### config.mk
export PLATFORM = asap7
export DESIGN_NAME = fft4_frame_ctrl
export DESIGN_NICKNAME = d
export VERILOG_FILES = /design/src/rtl/fft4_pkg.sv /design/src/rtl/fft4_out_sel.sv /design/src/rtl/fft4_frame_ctrl.sv
export SDC_FILE = /design/constraint.sdc
export NUM_CORES = 1
export LEC_CHECK = 0
export ABC_AREA = 1
export BUFFER_PORTS_ARGS = -buffer_cell BUFx2_ASAP7_75t_R
export CAP_MARGIN = 40
export CORE_MARGIN = 3
export CORE_UTILIZATION = 60
export CORNER = BC
export DETAILED_ROUTE_END_ITERATION = 10
export PLACE_DENSITY = 0.95
export SLEW_MARGIN = 30
export SYNTH_ARGS = -nofsm -noshare
export SYNTH_HDL_FRONTEND = slang
export SYNTH_SLANG_ARGS = --single-unit
export TNS_END_PERCENT = 30
### constraint.sdc
# times in ps, capacitances in fF
create_clock -name clk -period 312 [get_ports clk]
set_input_delay 46.8 -clock clk [delete_from_list [all_inputs] [get_ports clk]]
set_output_delay 46.8 -clock clk [all_outputs]
set_load 2 [all_outputs]
### src/rtl/fft4_pkg.sv
// fft4_pkg: shared definitions for the 4-point FFT frame sequencer.
//   NPTS          points per frame
//   DW_DEF/OW_DEF default sample/result component widths
//   state_e       sequencer states
//   out_slot()    maps drain position to result-buffer slot
// Build option: FFT4_BITREV_OUT_EN selects bit-reversed result order
// (slots 0,2,1,3). When it is undefined, results come out in natural order.
package fft4_pkg;

    localparam int NPTS   = 4;
    localparam int DW_DEF = 4;
    localparam int OW_DEF = 6;

    typedef enum logic [1:0] {
        FILL   = 2'd0,
        SETTLE = 2'd1,
        DRAIN  = 2'd2
    } state_e;

    // Drain position -> result slot (equal to the bin number).
    function automatic logic [1:0] out_slot(input logic [1:0] dcnt);
`ifdef FFT4_BITREV_OUT_EN
        out_slot = {dcnt[0], dcnt[1]};
`else
        out_slot = dcnt;
`endif
    endfunction

endpackage

### src/rtl/fft4_out_sel.sv
// fft4_out_sel: combinational result-slot multiplexer.
//   rbuf_re_i/rbuf_im_i  captured results, slot k = bin k
//   dcnt_i               drain position (0..3)
//   m_re_o/m_im_o        selected result
//   m_idx_o              bin number of the selected result
// Order follows fft4_pkg::out_slot (FFT4_BITREV_OUT_EN aware).
module fft4_out_sel
    import fft4_pkg::*;
#(
    parameter int OW = OW_DEF
) (
    input  logic [NPTS-1:0][OW-1:0] rbuf_re_i,
    input  logic [NPTS-1:0][OW-1:0] rbuf_im_i,
    input  logic [1:0]              dcnt_i,
    output logic [OW-1:0]           m_re_o,
    output logic [OW-1:0]           m_im_o,
    output logic [1:0]              m_idx_o
);

    logic [1:0] slot;

    assign slot    = out_slot(dcnt_i);
    assign m_re_o  = rbuf_re_i[slot];
    assign m_im_o  = rbuf_im_i[slot];
    assign m_idx_o = slot;

endmodule

### src/rtl/fft4_frame_ctrl.sv
// fft4_frame_ctrl: frame sequencer around an external 4-point FFT datapath.
// The block gathers 4 complex samples, holds them on fft_in_* for
// SETTLE_CYCLES cycles, captures fft_out_*, then streams the 4 results out.
//   clk, rst_n          clock, async active-low reset
//   abort               synchronous frame discard (beats all handshakes)
//   s_valid/s_ready     sample input handshake, s_re/s_im sample data
//   fft_in_re/im        frame to datapath, slot k at [k*DW +: DW]
//   fft_out_re/im       datapath results, slot k at [k*OW +: OW]
//   m_valid/m_ready     result handshake, m_re/m_im/m_idx/m_last result
//   busy                high while settling or draining
// Build option: FFT4_BITREV_OUT_EN emits results in order 0,2,1,3.
module fft4_frame_ctrl
    import fft4_pkg::*;
#(
    parameter int DW            = DW_DEF,
    parameter int OW            = OW_DEF,
    parameter int SETTLE_CYCLES = 2
) (
    input  logic            clk,
    input  logic            rst_n,
    input  logic            abort,
    input  logic            s_valid,
    output logic            s_ready,
    input  logic [DW-1:0]   s_re,
    input  logic [DW-1:0]   s_im,
    output logic [4*DW-1:0] fft_in_re,
    output logic [4*DW-1:0] fft_in_im,
    input  logic [4*OW-1:0] fft_out_re,
    input  logic [4*OW-1:0] fft_out_im,
    output logic            m_valid,
    input  logic            m_ready,
    output logic [OW-1:0]   m_re,
    output logic [OW-1:0]   m_im,
    output logic [1:0]      m_idx,
    output logic            m_last,
    output logic            busy
);

    if (SETTLE_CYCLES < 1 || SETTLE_CYCLES > 15) begin : g_bad_settle
        $error("fft4_frame_ctrl: SETTLE_CYCLES must be 1..15");
    end

    localparam logic [3:0] SETTLE_LAST = 4'(SETTLE_CYCLES - 1);

    state_e                  state_q;
    logic [1:0]              fcnt_q;
    logic [3:0]              scnt_q;
    logic [1:0]              dcnt_q;
    logic [NPTS-1:0][DW-1:0] sbuf_re_q, sbuf_im_q;
    logic [NPTS-1:0][OW-1:0] rbuf_re_q, rbuf_im_q;
    logic                    s_ready_q, m_valid_q, m_last_q, busy_q;

    // Single sequencer process: state, counters, buffers and the
    // registered handshake/status outputs all move together.
    always_ff @(posedge clk or negedge rst_n) begin
        if (!rst_n) begin
            state_q   <= FILL;
            fcnt_q    <= '0;
            scnt_q    <= '0;
            dcnt_q    <= '0;
            sbuf_re_q <= '0;
            sbuf_im_q <= '0;
            rbuf_re_q <= '0;
            rbuf_im_q <= '0;
            s_ready_q <= 1'b1;
            m_valid_q <= 1'b0;
            m_last_q  <= 1'b0;
            busy_q    <= 1'b0;
        end else if (abort) begin
            // Buffers are left alone; the next fill overwrites them.
            state_q   <= FILL;
            fcnt_q    <= '0;
            scnt_q    <= '0;
            dcnt_q    <= '0;
            s_ready_q <= 1'b1;
            m_valid_q <= 1'b0;
            m_last_q  <= 1'b0;
            busy_q    <= 1'b0;
        end else begin
            case (state_q)
                FILL: begin
                    if (s_valid) begin
                        sbuf_re_q[fcnt_q] <= s_re;
                        sbuf_im_q[fcnt_q] <= s_im;
                        if (fcnt_q == 2'd3) begin
                            fcnt_q    <= '0;
                            state_q   <= SETTLE;
                            s_ready_q <= 1'b0;
                            busy_q    <= 1'b1;
                        end else begin
                            fcnt_q <= fcnt_q + 2'd1;
                        end
                    end
                end
                SETTLE: begin
                    if (scnt_q == SETTLE_LAST) begin
                        scnt_q    <= '0;
                        rbuf_re_q <= fft_out_re;
                        rbuf_im_q <= fft_out_im;
                        state_q   <= DRAIN;
                        m_valid_q <= 1'b1;
                    end else begin
                        scnt_q <= scnt_q + 4'd1;
                    end
                end
                DRAIN: begin
                    if (m_ready) begin
                        if (dcnt_q == 2'd3) begin
                            dcnt_q    <= '0;
                            state_q   <= FILL;
                            s_ready_q <= 1'b1;
                            m_valid_q <= 1'b0;
                            m_last_q  <= 1'b0;
                            busy_q    <= 1'b0;
                        end else begin
                            dcnt_q   <= dcnt_q + 2'd1;
                            m_last_q <= (dcnt_q == 2'd2);
                        end
                    end
                end
                default: begin
                    state_q   <= FILL;
                    s_ready_q <= 1'b1;
                    m_valid_q <= 1'b0;
                    m_last_q  <= 1'b0;
                    busy_q    <= 1'b0;
                end
            endcase
        end
    end

    assign s_ready   = s_ready_q;
    assign m_valid   = m_valid_q;
    assign m_last    = m_last_q;
    assign busy      = busy_q;
    assign fft_in_re = sbuf_re_q;
    assign fft_in_im = sbuf_im_q;

    fft4_out_sel #(.OW(OW)) u_out_sel (
        .rbuf_re_i (rbuf_re_q),
        .rbuf_im_i (rbuf_im_q),
        .dcnt_i    (dcnt_q),
        .m_re_o    (m_re),
        .m_im_o    (m_im),
        .m_idx_o   (m_idx)
    );

endmodule

### asap7_excerpts/config.mk
# Excerpt of asap7/config.mk
# A value set with ?= is a default, which the design's own settings replace.
export DONT_USE_CELLS          = *x1p*_ASAP7* *xp*_ASAP7*
export DONT_USE_CELLS          += SDF* ICG*
export PLACE_DENSITY ?= 0.60
export MIN_ROUTING_LAYER       ?= M2
export MIN_CLK_ROUTING_LAYER   ?= M4
export MAX_ROUTING_LAYER       ?= M7
### asap7_excerpts/tech.lef
# Excerpt of asap7/lef/asap7_tech_1x_201209.lef
LAYER M1
  TYPE ROUTING ;
  DIRECTION VERTICAL ;
  PITCH 0.036 ;
  WIDTH 0.018 ;
END M1
LAYER M2
  TYPE ROUTING ;
  DIRECTION HORIZONTAL ;
  WIDTH 0.018 ;
  PITCH 0.045 0.036 ;
END M2
LAYER M3
  TYPE ROUTING ;
  DIRECTION VERTICAL ;
  PITCH 0.036 ;
  WIDTH 0.018 ;
END M3
LAYER M4
  TYPE ROUTING ;
  DIRECTION HORIZONTAL ;
  PITCH 0.048 ;
  WIDTH 0.024 ;
END M4
LAYER M5
  TYPE ROUTING ;
  DIRECTION VERTICAL ;
  PITCH 0.048 ;
  WIDTH 0.024 ;
END M5
LAYER M6
  TYPE ROUTING ;
  DIRECTION HORIZONTAL ;
  PITCH 0.064 ;
  WIDTH 0.032 ;
END M6
LAYER M7
  TYPE ROUTING ;
  DIRECTION VERTICAL ;
  PITCH 0.064 ;
  WIDTH 0.032 ;
  TYPE ROUTING ;
  DIRECTION VERTICAL ;
END M7
# Excerpt of asap7/lef/asap7sc7p5t_28_R_1x_220121a.lef
SITE asap7sc7p5t
  CLASS CORE ;
  SIZE 0.054 BY 0.270 ;
END asap7sc7p5t
### asap7_excerpts/setRC.tcl
# Excerpt of asap7/setRC.tcl
# Resistance in kohm and capacitance in fF, per um of wire. Final timing uses extracted values instead.
set_layer_rc -layer M2 -resistance 4.62311E-02 -capacitance 1.84542E-01
set_layer_rc -layer M3 -resistance 3.63251E-02 -capacitance 1.53955E-01
set_layer_rc -layer M4 -resistance 2.03083E-02 -capacitance 1.89434E-01
set_layer_rc -layer M5 -resistance 1.93005E-02 -capacitance 1.71593E-01
set_layer_rc -layer M6 -resistance 1.18619E-02 -capacitance 1.76146E-01
set_layer_rc -layer M7 -resistance 1.25311E-02 -capacitance 1.47030E-01
set_wire_rc -signal -resistance 3.23151E-02 -capacitance 1.73323E-01
set_wire_rc -clock -resistance 5.13971E-02 -capacitance 1.44549E-01
### asap7_excerpts/cells.lib
/* An excerpt, not the whole library; the values are those that the flow read. It holds, for a
   selection of cell families, the type with the most total area after synthesis (run 1). It also
   covers part of the worst setup path after synthesis (run 1). Delay tables are given for some arcs
   of that path, cut to the rows and columns near its slews and loads. The other tables are samples,
   cut to their first index points. All files have the units and conditions of the first. Everything
   else is left out. */
/* asap7/lib/NLDM/asap7sc7p5t_AO_RVT_FF_nldm_211120.lib.gz */
library (asap7sc7p5t_AO_RVT_FF_nldm_211120) {
  delay_model : table_lookup;
  capacitive_load_unit (1,ff);
  leakage_power_unit : "1pW";
  time_unit : "1ps";
  voltage_unit : "1V";
  input_threshold_pct_fall : 50;
  input_threshold_pct_rise : 50;
  nom_temperature : 0;
  nom_voltage : 0.77;
  output_threshold_pct_fall : 50;
  output_threshold_pct_rise : 50;
  slew_lower_threshold_pct_fall : 10;
  slew_lower_threshold_pct_rise : 10;
  slew_upper_threshold_pct_fall : 90;
  slew_upper_threshold_pct_rise : 90;
  operating_conditions (PVT_0P77V_0C) {
    process : 1;
    temperature : 0;
    voltage : 0.77;
  }
  cell (AOI21x1_ASAP7_75t_R) {
    area : 0.11664;
    leakage_power () {
      value : 80.7926;
    }
    pin (Y) {
      direction : output;
      function : "(!A1 * !B) + (!A2 * !B)";
    }
    pin (A1) {
      direction : input;
      capacitance : 1.23979;
      rise_capacitance : 1.22328;
      fall_capacitance : 1.23979;
    }
    pin (A2) {
      direction : input;
      capacitance : 1.08977;
      rise_capacitance : 1.08884;
      fall_capacitance : 1.08977;
    }
    pin (B) {
      direction : input;
      capacitance : 1.24162;
      rise_capacitance : 1.24162;
      fall_capacitance : 1.23913;
    }
  }
}
/* asap7/lib/NLDM/asap7sc7p5t_INVBUF_RVT_FF_nldm_220122.lib.gz */
library (asap7sc7p5t_INVBUF_RVT_FF_nldm_211120) {
  lu_table_template (delay_template_7x7_x1) {
    variable_1 : input_net_transition;
    variable_2 : total_output_net_capacitance;
  }
  cell (BUFx3_ASAP7_75t_R) {
    area : 0.08748;
    pin (Y) {
      direction : output;
      function : "A";
      timing () {
        related_pin : "A";
        timing_sense : positive_unate;
        timing_type : combinational;
        cell_rise (delay_template_7x7_x1) {
          index_1 ("20, 40, 80");
          index_2 ("5.76, 11.52, 23.04");
          values ( \
            "20.3944, 25.6585, 35.9459", \
            "24.0605, 29.4169, 39.6587", \
            "28.8689, 34.2457, 44.549" \
          );
        }
      }
    }
    pin (A) {
      direction : input;
      capacitance : 0.693513;
      rise_capacitance : 0.693366;
      fall_capacitance : 0.693513;
    }
  }
  cell (INVx1_ASAP7_75t_R) {
    area : 0.04374;
    pin (Y) {
      direction : output;
      function : "!A";
      timing () {
        related_pin : "A";
        timing_sense : negative_unate;
        timing_type : combinational;
        cell_rise (delay_template_7x7_x1) {
          index_1 ("10, 20, 40");
          index_2 ("1.44, 2.88, 5.76");
          values ( \
            "8.77241, 12.5882, 20.1878", \
            "11.5546, 16.0743, 23.6779", \
            "15.3862, 21.4407, 30.6086" \
          );
        }
      }
    }
    pin (A) {
      direction : input;
      capacitance : 0.683716;
      rise_capacitance : 0.683678;
      fall_capacitance : 0.683716;
    }
  }
}
/* asap7/lib/NLDM/asap7sc7p5t_OA_RVT_FF_nldm_211120.lib.gz */
library (asap7sc7p5t_OA_RVT_FF_nldm_211120) {
  lu_table_template (delay_template_7x7_x1) {
    variable_1 : input_net_transition;
    variable_2 : total_output_net_capacitance;
  }
  cell (OA21x2_ASAP7_75t_R) {
    area : 0.10206;
    pin (Y) {
      direction : output;
      function : "(A1 * B) + (A2 * B)";
      timing () {
        related_pin : "A1";
        timing_sense : positive_unate;
        timing_type : combinational;
        cell_rise (delay_template_7x7_x1) {
          index_1 ("10, 20, 40");
          index_2 ("1.44, 2.88");
          values ( \
            "17.2546, 19.8084", \
            "20.0816, 22.6091", \
            "24.225, 26.8158" \
          );
        }
      }
    }
    pin (A1) {
      direction : input;
      capacitance : 0.618357;
      rise_capacitance : 0.61012;
      fall_capacitance : 0.618357;
    }
    pin (A2) {
      direction : input;
      capacitance : 0.64849;
      rise_capacitance : 0.64849;
      fall_capacitance : 0.648421;
    }
    pin (B) {
      direction : input;
      capacitance : 0.636321;
      rise_capacitance : 0.636321;
      fall_capacitance : 0.629252;
    }
  }
}
/* asap7/lib/NLDM/asap7sc7p5t_SIMPLE_RVT_FF_nldm_211120.lib.gz */
library (asap7sc7p5t_SIMPLE_RVT_FF_nldm_250407) {
  lu_table_template (delay_template_7x7) {
    variable_1 : input_net_transition;
    variable_2 : total_output_net_capacitance;
  }
  cell (NOR2x1_ASAP7_75t_R) {
    area : 0.08748;
    cell_leakage_power : 45.8729;
    leakage_power () {
      value : 45.8729;
    }
    pin (Y) {
      direction : output;
      function : "(!A * !B)";
      timing () {
        related_pin : "B";
        timing_sense : negative_unate;
        timing_type : combinational;
        cell_fall (delay_template_7x7) {
          index_1 ("5, 10, 20");
          index_2 ("1.44, 2.88");
          values ( \
            "7.58798, 11.061", \
            "9.07232, 12.5792", \
            "11.4265, 15.6103" \
          );
        }
      }
    }
    pin (A) {
      direction : input;
      capacitance : 1.08944;
      rise_capacitance : 1.05275;
      fall_capacitance : 1.08944;
    }
    pin (B) {
      direction : input;
      capacitance : 1.10419;
      rise_capacitance : 1.10419;
      fall_capacitance : 1.10223;
    }
  }
}
/* asap7/lib/NLDM/asap7sc7p5t_SEQ_RVT_FF_nldm_220123.lib */
library (asap7sc7p5t_SEQ_RVT_FF_nldm_220123) {
  lu_table_template (delay_template_7x7) {
    variable_1 : input_net_transition;
    variable_2 : total_output_net_capacitance;
  }
  power_lut_template (passive_power_template_7x1) {
    variable_1 : input_transition_time;
  }
  cell (DFFASRHQNx1_ASAP7_75t_R) {
    area : 0.37908;
    leakage_power () {
      value : 190.671;
    }
    pin (QN) {
      direction : output;
      function : "IQN";
      timing () {
        related_pin : "CLK";
        timing_sense : non_unate;
        timing_type : rising_edge;
        cell_fall (delay_template_7x7) {
          index_1 ("5, 10");
          index_2 ("0.72, 1.44, 2.88");
          values ( \
            "36.5224, 40.4407, 46.7566", \
            "38.0546, 41.9779, 48.2945" \
          );
        }
      }
    }
    pin (CLK) {
      direction : input;
      capacitance : 0.503152;
      rise_capacitance : 0.503152;
      fall_capacitance : 0.502958;
      internal_power () {
        when : "(!D * !RESETN * !SETN * !QN)";
        rise_power (passive_power_template_7x1) {
          index_1 ("5, 10");
          values ( \
            "0.3345, 0.32966" \
          );
        }
      }
    }
    pin (D) {
      direction : input;
      capacitance : 0.623429;
      rise_capacitance : 0.623429;
      fall_capacitance : 0.620511;
    }
    pin (RESETN) {
      direction : input;
      capacitance : 0.802909;
      rise_capacitance : 0.802909;
      fall_capacitance : 0.800303;
    }
    pin (SETN) {
      direction : input;
      capacitance : 1.16446;
      rise_capacitance : 1.16211;
      fall_capacitance : 1.16446;
    }
    ff (IQN,IQNN) {
      clear : "!SETN";
      clocked_on : "CLK";
      next_state : "!D";
      preset : "!RESETN";
    }
  }
}
Word level (Yosys, flattened, before mapping)

Index checks and enable logic that the tools add are counted.

Register bits after elaboration: 94
Input port bits: 61

Add/subtract/negate cells: 3
Order comparisons: 3
Equality and inequality tests: 14
Muxes and demuxes: 45
Bitwise gates (word level): 1
Reductions and logical operators: 16

Operator list:

| kind                                                              | number |
|---|---|
| bitwise mux 16 bit                                                | 2 |
| 2-to-1 mux 2 bit                                                  | 14 |
| binary-select mux 6 bit (select 2 bit)                            | 2 |
| 2-to-1 mux 4 bit                                                  | 4 |
| 2-to-1 mux 1 bit                                                  | 15 |
| != test 3 bit, second input constant                              | 5 |
| 2-to-1 mux 6 bit                                                  | 2 |
| AND reduction 5 bit                                               | 2 |
| nonzero test 2 bit                                                | 5 |
| case mux 1 bit (3 select lines)                                   | 3 |
| demux 4 bit (select 2 bit)                                        | 1 |
| == test 2 bit, second input constant                              | 4 |
| < comparator 2 x 3 -> 1 bit, second input constant                | 2 |
| case mux 2 bit (3 select lines)                                   | 1 |
| AND reduction 2 bit                                               | 3 |
| AND reduction 3 bit                                               | 2 |
| adder 2 x 1 -> 2 bit, second input constant                       | 2 |
| adder 4 x 1 -> 4 bit, second input constant                       | 1 |
| == test 4 x 1 -> 1 bit, second input constant                     | 1 |
| != test 2 bit, second input constant                              | 2 |
| AND reduction 4 bit                                               | 1 |
| == test 2 x 1 -> 1 bit, second input constant                     | 1 |
| greater-or-equal comparator 2 x 1 -> 1 bit, second input constant | 1 |
| logical NOT 2 bit                                                 | 1 |
| 5 further kinds                                                   | 5 |

Longest topological paths before layout

Gate-level depths: netlist (run 1).

Depth after elaboration: 5
Depth in mapped cells: 9

Hierarchy

Synthesis (run 1) repeated with hierarchy kept, for this count alone.

Cells, all modules: 581
Area, all modules: 78.484 um2

Modules (own cells, without submodules):

| module          | instances | cells an instance | area each (um2) | seq. area each (um2) |
|---|---|---|---|---|
| fft4_frame_ctrl | 1         | 449               | 65.931          | 35.634 |
| fft4_out_sel    | 1         | 132               | 12.553          | 0.000 |

Worst setup path after synthesis (run 1)

No wires, ideal clock.

Path kind: register -> output
Start point: register dcnt_q[0]
End point: output m_im[3]
Arrival: 146.9 ps
Required time: 265.2 ps
Path slack: 118.3 ps
Cell stages (with the launch flop): 7
Path through: DFFASRHQNx1 BUFx2 INVx1 BUFx3 OA21x2 OA21x2 NOR2x1

Cells in the longest elaborated chain, start to end: 2

RTL lines:

| element                                | line                   | RTL |
|---|---|---|
| start, declared                        | fft4_frame_ctrl.sv:48  | `logic [1:0] dcnt_q;` |
| start signal, assigned                 | fft4_frame_ctrl.sv:116 | `dcnt_q <= dcnt_q + 2'd1;` |
| binary-select mux 6 bit (select 2 bit) | fft4_out_sel.sv:24     | `assign m_im_o = rbuf_im_i[slot];` |
| 2-to-1 mux 6 bit (not written as such) | fft4_out_sel.sv:24     |  |
| end, declared                          | fft4_frame_ctrl.sv:33  | `output logic [OW-1:0] m_im,` |

Every way passes these cells. The select of a mux whose other input is x is not followed.

Worst setup path after layout (run 1)

Start point: register dcnt_q[0]
End point: output m_re[1]

Cells in the longest elaborated chain, start to end: 2

RTL lines:

| element                                | line                  | RTL |
|---|---|---|
| binary-select mux 6 bit (select 2 bit) | fft4_out_sel.sv:23    | `assign m_re_o = rbuf_re_i[slot];` |
| 2-to-1 mux 6 bit (not written as such) | fft4_out_sel.sv:23    |  |
| end, declared                          | fft4_frame_ctrl.sv:32 | `output logic [OW-1:0] m_re,` |

Every way passes these cells. The select of a mux whose other input is x is not followed.

The excerpt's cells in the synthesized netlist (run 1)

Instances and area:

| cell             | number | total area (um2) |
|---|---|---|
| DFFASRHQNx1      | 94     | 35.634 |
| NOR2x1           | 73     | 6.386 |
| AOI21x1          | 52     | 6.065 |
| OA21x2           | 28     | 2.858 |
| INVx1            | 58     | 2.537 |
| BUFx3            | 1      | 0.087 |
| other types (25) | 151    | 17.379 |
| all cells        | 457    | 70.946 |

Cell delays on the worst setup path before layout (run 1)

No wires, ideal clock.

Path kind: register -> output
Clock arrival at the launching flip-flop: 0.0 ps

Arcs:

| cell        | timing arc | edges        | input slew (ps) | load (fF) | cell delay (ps) | output arrival (ps) |
|---|---|---|---|---|---|---|
| DFFASRHQNx1 | CLK -> QN  | rise -> fall | 0.0             | 0.58      | 34.2            | 34.2 |
| BUFx2       | A -> Y     | fall -> fall | 13.4            | 5.35      | 21.6            | 55.8 |
| INVx1       | A -> Y     | fall -> rise | 16.4            | 5.46      | 21.6            | 77.4 |
| BUFx3       | A -> Y     | rise -> rise | 34.9            | 7.98      | 25.2            | 102.6 |
| OA21x2      | A1 -> Y    | rise -> rise | 19.6            | 0.64      | 18.5            | 121.1 |
| OA21x2      | B -> Y     | rise -> rise | 6.7             | 1.10      | 15.9            | 137.1 |
| NOR2x1      | B -> Y     | rise -> fall | 8.0             | 2.00      | 9.8             | 146.9 |

Arrival: 146.9 ps
Required time: 265.2 ps
Path slack: 118.3 ps

==> flow_metrics.env, run 1 <==
export IMPL_outcome="finished clean"
export IMPL_synth_ff_type="DFFASRHQNx1"
export IMPL_maxSlewHeadroom_pct=57.1
export IMPL_worst_path_stages=5
export IMPL_clk_pin_slew_ps=22
export IMPL_placed_cells=721
export IMPL_worst_slack_ps=11.8
export IMPL_crit_top_cell="NOR2x1"
export IMPL_cp_max_fo=17
export IMPL_die_area_sq_um=285
export IMPL_num_fill_cells=538
export IMPL_vdd_drop_max_uv=6880
export IMPL_stdcell_count=737
export IMPL_seq_area_sq_um=35.6
export IMPL_max_freq_ghz=3.33
export IMPL_design_power_total_w=0.00142
export IMPL_slowest_stage="NOR2x1"
export IMPL_crit_chain="INVx1, NOR2x1, AO22x1, NOR2x1, BUFx2"
export IMPL_overflow=0
export IMPL_fin_area_sq_um=84.4
export IMPL_synth_seq_cells=94
export IMPL_syn_avg_cell_area_sq_um=0.155
export IMPL_initial_utilization_pct=62.4
export IMPL_hpwl_microns=1290
export IMPL_rr_worst_depth=7
export IMPL_worstPathRequired_ps=265
export IMPL_async_reset_ff_share_pct=100
export IMPL_cap_violations=0
export IMPL_tightest_slew_ps=137
export IMPL_dr_pass1_iters=4
export IMPL_cp_top_family="buffers and inverters"
export IMPL_vias=4827
export IMPL_layout_drive_gt1_share_pct=26.3
export IMPL_grt_usage_pct=6.87
export IMPL_drc=0
export IMPL_p_leak_nw=42.1
export IMPL_end_kind="output port"
export IMPL_fin_crit_sh_pct=96.2
export IMPL_ctsHoldBuffers=0
export IMPL_gp_congestion=0.558
export IMPL_multi_input_area_sq_um=28.9
export IMPL_path_class="reg -> out"
export IMPL_clkLatencyLatePin_ps=50
export IMPL_die_w_microns=16.9
export IMPL_preCtsSetupSlack_ps=66.7
export IMPL_portBuffers=110
export IMPL_n_antenna_cell=0
export IMPL_start_kind="register"
export IMPL_yosysTopAreaCell="DFFASRHQNx1"
export IMPL_syn_to_final_growth_pct=19.0
export IMPL_final_nets=715
export IMPL_synthTopCellsByArea="DFFASRHQNx1 50%, NOR2x1 9.0%, AOI21x1 8.5%, OAI21x1 6.1%, NAND2x1 5.5%"
export IMPL_h_tree_depth=3
export IMPL_syn_area_sq_um=70.9
export IMPL_power_density_nw_per_um2=16900
export IMPL_tns_ps=0
export IMPL_cts_tree="built"
export IMPL_post_cts_repair_setup_buffers=0
export IMPL_yosys_top_cells_count="94 x DFFASRHQNx1, 73 x NOR2x1, 58 x INVx1"
export IMPL_ys_warn_count=1
export IMPL_drt_vias_per_instance=6.55
export IMPL_postSynthCellCount=457
export IMPL_cts_resized=0
export IMPL_grt_pass1_wl_microns=2480
export IMPL_drv_slew=0
export IMPL_grt_max_degree=39
export IMPL_hold_path_cell_count=3
export IMPL_num_rows=39
export IMPL_io_pins=111
export IMPL_yosys_cell_types_count=31
export IMPL_rsz0062_at_grt="no"
export IMPL_yosysMostFrequentCell="DFFASRHQNx1"
export IMPL_core_sq_um=114
export IMPL_cts_buffers=9
export IMPL_skew_ps=3.63
export IMPL_path_buf_inv=2
export IMPL_cp_data_arrival_time_ps=253
export IMPL_setup_viol=0
export IMPL_die_h_microns=16.9
export IMPL_final_antenna_net_count=0
export IMPL_cp_slowest_stage_delay_ps=47
export IMPL_wl_microns=1600
export IMPL_cts_buffer_depth=2
export IMPL_worstHoldPathType="in -> reg"
export IMPL_synth_top_area_share_pct=50.2
export IMPL_first_iter_violations=172
export IMPL_cts_root_buf="BUFx4"
export IMPL_hold_viol=0
export IMPL_seq_area_frac_synth_pct=50.2
export IMPL_finalWorstPathRequiredPeriod_ps=300
export IMPL_wl_per_cell_microns=2.17
export IMPL_grt_pass1_vias=4554
export IMPL_dpl_cell_area_sq_um=82.5
export IMPL_clock_sinks=94
==> power breakdown <==
part / internal, W / total (W) / switching, W
logic: 0.000263 / 0.000629 / 0.000367
clock network: 0.000100 / 0.000266 / 0.000166
registers: 0.000486 / 0.000529 / 0.0000427
==> per-layer routing <==
metal	track usage, %	up-vias	wire (microns)
M1	-	1757	-
M2	13.3	2627	478
M3	12.5	352	721
M4	4.88	89	273
M5	3.49	2	126
M6	0	0	0
M7	0	-	0
==> tightest hold or removal path: stages <==
cell     delay [ps]
BUFx2            11
NOR2x1            7
AOI21x1           6
==> layout by cell type, fill, tap and decap left out, types with 2 or more instances in the layout <==
master and n:
AND3x1 4, AO21x1 8, AO22x1 11, AO32x1 2
AOI21x1 52, BUFx2 111, BUFx3 3, BUFx4 9
BUFx6f 4, DFFASRHQNx1 94, INVx1 58, INVx4 4
INVx5 2, NAND2x1 45, NAND2x2 4, NAND3x1 2
NOR2x1 73, NOR2x2 2, NOR3x1 3, OA21x2 28
OAI21x1 37, TIEHIx1 94
==> through the flow <==
stage,utilization (%),hold WS (ps)
4_1_cts,74.2,5.65
3_5_place_dp,72.6,38.5
2_1_floorplan,-,21.0
3_3_place_gp,72.6,37.6
6_report,74.2,7.19
5_1_grt,74.2,2.91
==> cells by family (layout without fill, tap and decap cells) <==
family	Yosys count	after routing	synth area share (%)
buffers and inverters	84	193	8.98
flip-flops	94	94	50.2
other	1	94	0.0617
AO/OA/AOI/OAI	140	140	22.5
AND/OR/NAND/NOR	138	138	18.3
==> sequential cells by signal, indices dropped and copies added (netlist names) <==
| name | count |
|---|---|
| fcnt_q | 2 |
| rbuf_re_q | 24 |
| state_q | 2 |
| s_ready | 1 |
| busy | 1 |
| fft_in_re | 16 |
| m_last | 1 |
| fft_in_im | 16 |
| rbuf_im_q | 24 |
| scnt_q | 4 |
| dcnt_q | 2 |
| m_valid | 1 |
==> worst paths after layout <==
path | to | slack (ps) | startpoint
max | m_re[1] | 12 | dcnt_q[0]
min | rbuf_re_q[9] | 7 | fft_out_re[9]
max reg2reg | rbuf_im_q[8] | 51 | state_q[1]
min reg2reg | s_ready | 38 | s_ready
max in group asynchronous | rbuf_re_q[19] | 224 | rst_n
min in group asynchronous | scnt_q[1] | 12 | rst_n
==> area by class of cell <==
cell class | count | share of cell area [%]
repair buffers | 117 | 10.5
tie cells | 94 | 4.87
flip-flops and latches | 94 | 42.2
clock inverters | 5 | 0.846
well taps | 78 | 2.69
clock buffers | 11 | 1.38
multi-input cells | 278 | 34.3
inverters | 60 | 3.23
(Power assumes the default switching activity.)
==> run 2, diff against run 1 <==
RECOVER_POWER = 100   (was unset)
==> flow_metrics.env, run 2 (same netlist as run 1, synthesis figures left out) <==
export IMPL_drt_vias_per_instance=6.55
export IMPL_cts_tree="built"
export IMPL_grt_pass1_vias=4554
export IMPL_rsz0062_at_grt="no"
export IMPL_ff2ff_setup_slack_ps=11
export IMPL_crit_chain="INVx5, NOR2x1, NAND2x1, OR2x2, BUFx3, NOR2x1, AOI21x1"
export IMPL_worstPathRequired_ps=347
export IMPL_crit_top_cell="NOR2x1"
export IMPL_post_cts_repair_setup_buffers=0
export IMPL_skew_ps=3.62
export IMPL_worstHoldPathType="in -> reg"
export IMPL_num_fill_cells=549
export IMPL_initial_utilization_pct=62.4
export IMPL_placed_cells=721
export IMPL_drc=0
export IMPL_timing_rr_end="rbuf_re_q[12]"
export IMPL_p_int_w=0.000846
export IMPL_fin_crit_sh_pct=96.4
export IMPL_top_regs="rbuf_im_q x24, rbuf_re_q x24"
export IMPL_vdd_drop_max_uv=6870
export IMPL_wl_microns=1590
export IMPL_end_kind="register"
export IMPL_rr_worst_depth=7
export IMPL_hold_viol=0
export IMPL_cp_data_arrival_time_ps=336
export IMPL_wl_per_cell_microns=2.16
export IMPL_swShare_pct=40.2
export IMPL_grt_usage_pct=6.87
export IMPL_hp_start="fft_out_re[0]"
export IMPL_final_nets=715
export IMPL_cts_root_buf="BUFx4"
export IMPL_route_m4_wl_microns=278
export IMPL_wl_m2_microns=468
export IMPL_gp_congestion=0.558
export IMPL_path_buf_inv=2
export IMPL_core_sq_um=114
export IMPL_switching_power_w=0.000570
export IMPL_power_density_nw_per_um2=16900
export IMPL_dr_pass1_iters=4
export IMPL_io_pins=111
export IMPL_grt_pass1_wl_microns=2480
export IMPL_combPwrFrac_pct=44.0
export IMPL_cts_buffer_depth=2
export IMPL_slowest_stage="DFFASRHQNx1"
export IMPL_regToRegStartpoint="state_q[1]"
export IMPL_cp_slowest_stage_delay_ps=70
export IMPL_final_cell_mix="115 x BUFx2, 94 x DFFASRHQNx1, 94 x TIEHIx1, 74 x NOR2x1, 58 x INVx1"
export IMPL_min_to="rbuf_re_q[0]"
export IMPL_cts_buffers=9
export IMPL_path_class="reg -> reg"
export IMPL_drv_slew=0
export IMPL_clkLatencyLatePin_ps=50
export IMPL_layout_drive_gt1_share_pct=25.3
export IMPL_p_leak_nw=41.1
export IMPL_hold_path_cell_count=3
export IMPL_portBuffers=110
export IMPL_die_h_microns=16.9
export IMPL_pwr_share_clk_pct=18.7
export IMPL_clk_pin_slew_ps=22
export IMPL_tightest_slew_ps=164
export IMPL_ctsHoldBuffers=0
export IMPL_vias=4825
export IMPL_power_frac_seq_pct=37.3
export IMPL_n_antenna_cell=0
export IMPL_wl_m3_microns=719
export IMPL_die_area_sq_um=285
export IMPL_stdcell_count=737
export IMPL_syn_to_final_growth_pct=18.0
export IMPL_maxSlewHeadroom_pct=48.9
export IMPL_first_iter_violations=172
export IMPL_h_tree_depth=3
export IMPL_overflow=0
export IMPL_cap_violations=0
export IMPL_cp_top_family="simple AND/OR/NAND/NOR gates"
export IMPL_layout_commonest_cell="BUFx2"
export IMPL_cp_max_fo=36
export IMPL_tns_ps=0
export IMPL_die_w_microns=16.9
export IMPL_num_rows=39
export IMPL_clock_sinks=94
export IMPL_setup_viol=0
export IMPL_finalWorstPathRequiredPeriod_ps=301
export IMPL_final_antenna_net_count=0
export IMPL_start_kind="register"
export IMPL_max_freq_ghz=3.32
export IMPL_hpwl_microns=1290
export IMPL_outcome="finished clean"
export IMPL_cts_resized=0
export IMPL_grt_max_degree=39
[run 2: cell count changes in the layout (fill, tap and decap cells not counted), moves of 3 or more]
| cell | previous run | this run |
|---|---|---|
| NAND2x2 | 4 | 0 |
| BUFx2 | 111 | 115 |
| NAND2x1 | 45 | 49 |
| BUFx6f | 4 | 1 |
[run 2: worst max-delay path by stage]
stage / startpoint / end / slack, ps / cells past startpoint
global route: dcnt_q[0] / m_re[5] / 2 / 5
CTS: dcnt_q[0] / m_re[5] / 16 / 5
finish: state_q[1] / rbuf_re_q[12] / 11 / 7
floorplan: dcnt_q[0] / m_im[3] / 118 / 6
global placement: abort / rbuf_im_q[8] / 71 / 7
detailed placement: abort / rbuf_im_q[8] / 67 / 7
[run 2: worst reg2reg max path, stage delays in order, from the launching register on]
cell         delay [ps]
DFFASRHQNx1          70
INVx5                14
NOR2x1               15
NAND2x1              18
OR2x2                62
BUFx3                76
NOR2x1               21
AOI21x1              11
[run 2: stage by stage]
step                      cell area (sq um)  setup WS [ps]  utilization, %  hold slack [ps]  total power [W]
final                                  83.7           11.1            73.6             7.09          0.00142
after CTS                              84.4           15.5            74.2             5.65          0.00143
after detailed placement               82.5           66.7            72.6             38.5          0.00117
after global routing                   83.7           2.07            73.6             2.91          0.00147
after floorplan                        75.0            118               -             21.0         0.000990
after global placement                 82.5           70.7            72.6             37.6          0.00116
[run 2: final cells by class]
type | instances | area [sq um] | share of cell area (%)
well taps | 78 | 2.27 | 2.72
flip-flops and latches | 94 | 35.6 | 42.5
multi-input cells | 278 | 28.5 | 34.0
inverters | 60 | 2.73 | 3.26
tie cells | 94 | 4.11 | 4.91
clock inverters | 5 | 0.714 | 0.853
clock buffers | 11 | 1.17 | 1.39
repair buffers | 117 | 8.63 | 10.3
[run 2: power groups by stage]
stage	registers (W)	logic, W	clock network (W)
finish	0.000528	0.000622	0.000265
global route	0.000532	0.000658	0.000281
CTS	0.000529	0.000635	0.000267
detailed placement	0.000542	0.000631	0
global placement	0.000540	0.000622	0
floorplan	0.000523	0.000467	0
[run 2: layer usage]
layer,vias up,GRT usage [%],part of all wire (%)
M7,-,0,0
M6,0,0,0
M5,2,3.49,7.9
M4,93,4.88,17
M3,363,12.5,45
M2,2610,13.3,29
M1,1757,-,-
==> run 3, diff against run 2 <==
CORE_UTILIZATION = 61   (was 60)
SYNTH_HIERARCHICAL = 1   (was unset)
SYNTH_MINIMUM_KEEP_SIZE = 0   (was unset)
==> flow_metrics.env, run 3 <==
export IMPL_outcome="finished clean"
export IMPL_setup_viol=0
export IMPL_cts_buffer_depth=2
export IMPL_syn_avg_cell_area_sq_um=0.135
export IMPL_max_freq_ghz=3.48
export IMPL_cp_max_fo=26
export IMPL_seq_area_frac_synth_pct=45.4
export IMPL_io_pins=111
export IMPL_end_kind="output port"
export IMPL_layout_drive_gt1_share_pct=24.5
export IMPL_drv_slew=0
export IMPL_portBuffers=110
export IMPL_drt_vias_per_instance=6.39
export IMPL_clock_sinks=94
export IMPL_final_nets=834
export IMPL_die_area_sq_um=301
export IMPL_worstPathRequired_ps=265
export IMPL_final_antenna_net_count=0
export IMPL_die_w_microns=17.3
export IMPL_initial_utilization_pct=62.8
export IMPL_cts_root_buf="BUFx4"
export IMPL_gp_congestion=0.555
export IMPL_post_cts_repair_setup_buffers=0
export IMPL_cts_buffers=9
export IMPL_layout_commonest_cell="INVx1"
export IMPL_cp_startpoint="dcnt_q[0]"
export IMPL_die_h_microns=17.3
export IMPL_tns_ps=0
export IMPL_path_class="reg -> out"
export IMPL_skew_ps=4.37
export IMPL_design_power_total_w=0.000961
export IMPL_wl_microns=1830
export IMPL_cts_tree="built"
export IMPL_syn_area_sq_um=78.5
export IMPL_ys_warn_count=33
export IMPL_rsz0062_at_grt="no"
export IMPL_top_regs="rbuf_im_q x24, rbuf_re_q x24"
export IMPL_p_leak_nw=43.7
export IMPL_rr_worst_depth=5
export IMPL_hold_viol=0
export IMPL_grt_max_degree=51
export IMPL_n_antenna_cell=0
export IMPL_synth_seq_cells=94
export IMPL_timing_rr_end="fft_in_re[8]"
export IMPL_vias=5485
export IMPL_grt_pass1_wl_microns=2780
export IMPL_yosysTopAreaCell="DFFASRHQNx1"
export IMPL_clk_pin_slew_ps=20
export IMPL_cp_data_arrival_time_ps=241
export IMPL_wl_per_cell_microns=2.13
export IMPL_start_kind="register"
export IMPL_finalWorstPathRequiredPeriod_ps=287
export IMPL_first_iter_violations=153
export IMPL_synth_ff_type="DFFASRHQNx1"
export IMPL_yosys_top_cells_count="135 x INVx1, 94 x DFFASRHQNx1, 64 x OAI21x1"
export IMPL_hpwl_microns=1430
export IMPL_cts_resized=0
export IMPL_final_cell_mix="137 x INVx1, 116 x BUFx2, 94 x DFFASRHQNx1, 94 x TIEHIx1, 65 x NAND2x1"
export IMPL_worstHoldPathType="in -> async"
export IMPL_ff2ff_setup_slack_ps=40
export IMPL_clkLatencyLatePin_ps=50
export IMPL_grt_usage_pct=7.28
export IMPL_core_sq_um=125
export IMPL_power_density_nw_per_um2=10600
export IMPL_num_rows=41
export IMPL_yosysMostFrequentCell="INVx1"
export IMPL_overflow=0
export IMPL_fin_crit_sh_pct=92.1
export IMPL_tightest_slew_ps=241
export IMPL_vdd_drop_max_uv=5390
export IMPL_regToRegStartpoint="state_q[1]"
export IMPL_h_tree_depth=3
export IMPL_synthTopCellsByArea="DFFASRHQNx1 45%, OAI21x1 9.5%, INVx1 7.5%, NAND2x1 6.1%, AND3x1 5.4%"
export IMPL_ctsHoldBuffers=0
export IMPL_yosys_cell_types_count=30
export IMPL_maxSlewHeadroom_pct=24.6
export IMPL_grt_pass1_vias=5250
export IMPL_final_util_pct=72.5
export IMPL_drc=0
export IMPL_dr_pass1_iters=4
export IMPL_synth_top_area_share_pct=45.4
export IMPL_postSynthCellCount=581
export IMPL_async_reset_ff_share_pct=100
export IMPL_cap_violations=0
export IMPL_syn_to_final_growth_pct=15.4
run 3: critical path, cell delays in order, from the launching register on:
cell         delay [ps]
DFFASRHQNx1          51
INVx2                39
BUFx6f               30
OR2x2                24
NAND2x1              10
NAND2x2              10
BUFx2                16
run 3: cells by family (layout without fill, tap and decap cells):
kind of cell	count (synthesis)	count (layout)	share of synthesized area [%]
and+or+nand+nor	163	163	20.8
buffers and inverters	174	277	13.4
AOI/OAI and AO/OA	149	149	20.3
other	1	94	0.0557
DFF	94	94	45.4
run 3: per-stage QoR:
step	cells	setup WS [ps]	hold WS, ps	cell area, sq um
final	859	24.6	9.40	90.6
after global routing	859	18.6	8.01	90.6
after CTS	859	28.7	9.78	91.6
after detailed placement	844	85.0	38.2	89.9
after global placement	844	89.5	38.0	89.9
after floorplan	674	134	21.0	82.6
run 3: worst max-delay path by stage:
stage	end	cells past startpoint
finish	m_im[2]	6
global route	m_im[2]	6
CTS	m_im[2]	6
detailed placement	m_im[2]	6
global placement	m_re[3]	6
floorplan	m_im[4]	7
run 3: area by class of cell:
cell class,instances,area [sq um]
fillers,609,34.3
clock inverters,4,0.583
multi-input cells,312,31.4
clock buffers,11,1.17
well taps,82,2.39
inverters,145,6.68
repair buffers,117,8.62
flip-flops and latches,94,35.6
tie cells,94,4.11
run 3: power breakdown:
| part | leakage, nW | switching (W) | internal [W] |
|---|---|---|---|
| Combinational | 32.8 | 0.000221 | 0.000121 |
| Sequential | 9.73 | 0.0000151 | 0.000346 |
| Clock | 1.17 | 0.000160 | 0.0000971 |
| Total | 43.7 | 0.000397 | 0.000564 |
run 3: routing by layer:
metal | share of wire [%] | global-route usage [%] | vias to the layer above | routed length, microns
M1 | - | - | 2068 | -
M4 | 14 | 3.82 | 85 | 262
M3 | 48 | 14.0 | 429 | 884
M2 | 29 | 13.9 | 2901 | 525
M7 | 0 | 0 | - | 0
M6 | 0 | 0 | 0 | 0
M5 | 8.5 | 4.26 | 2 | 156
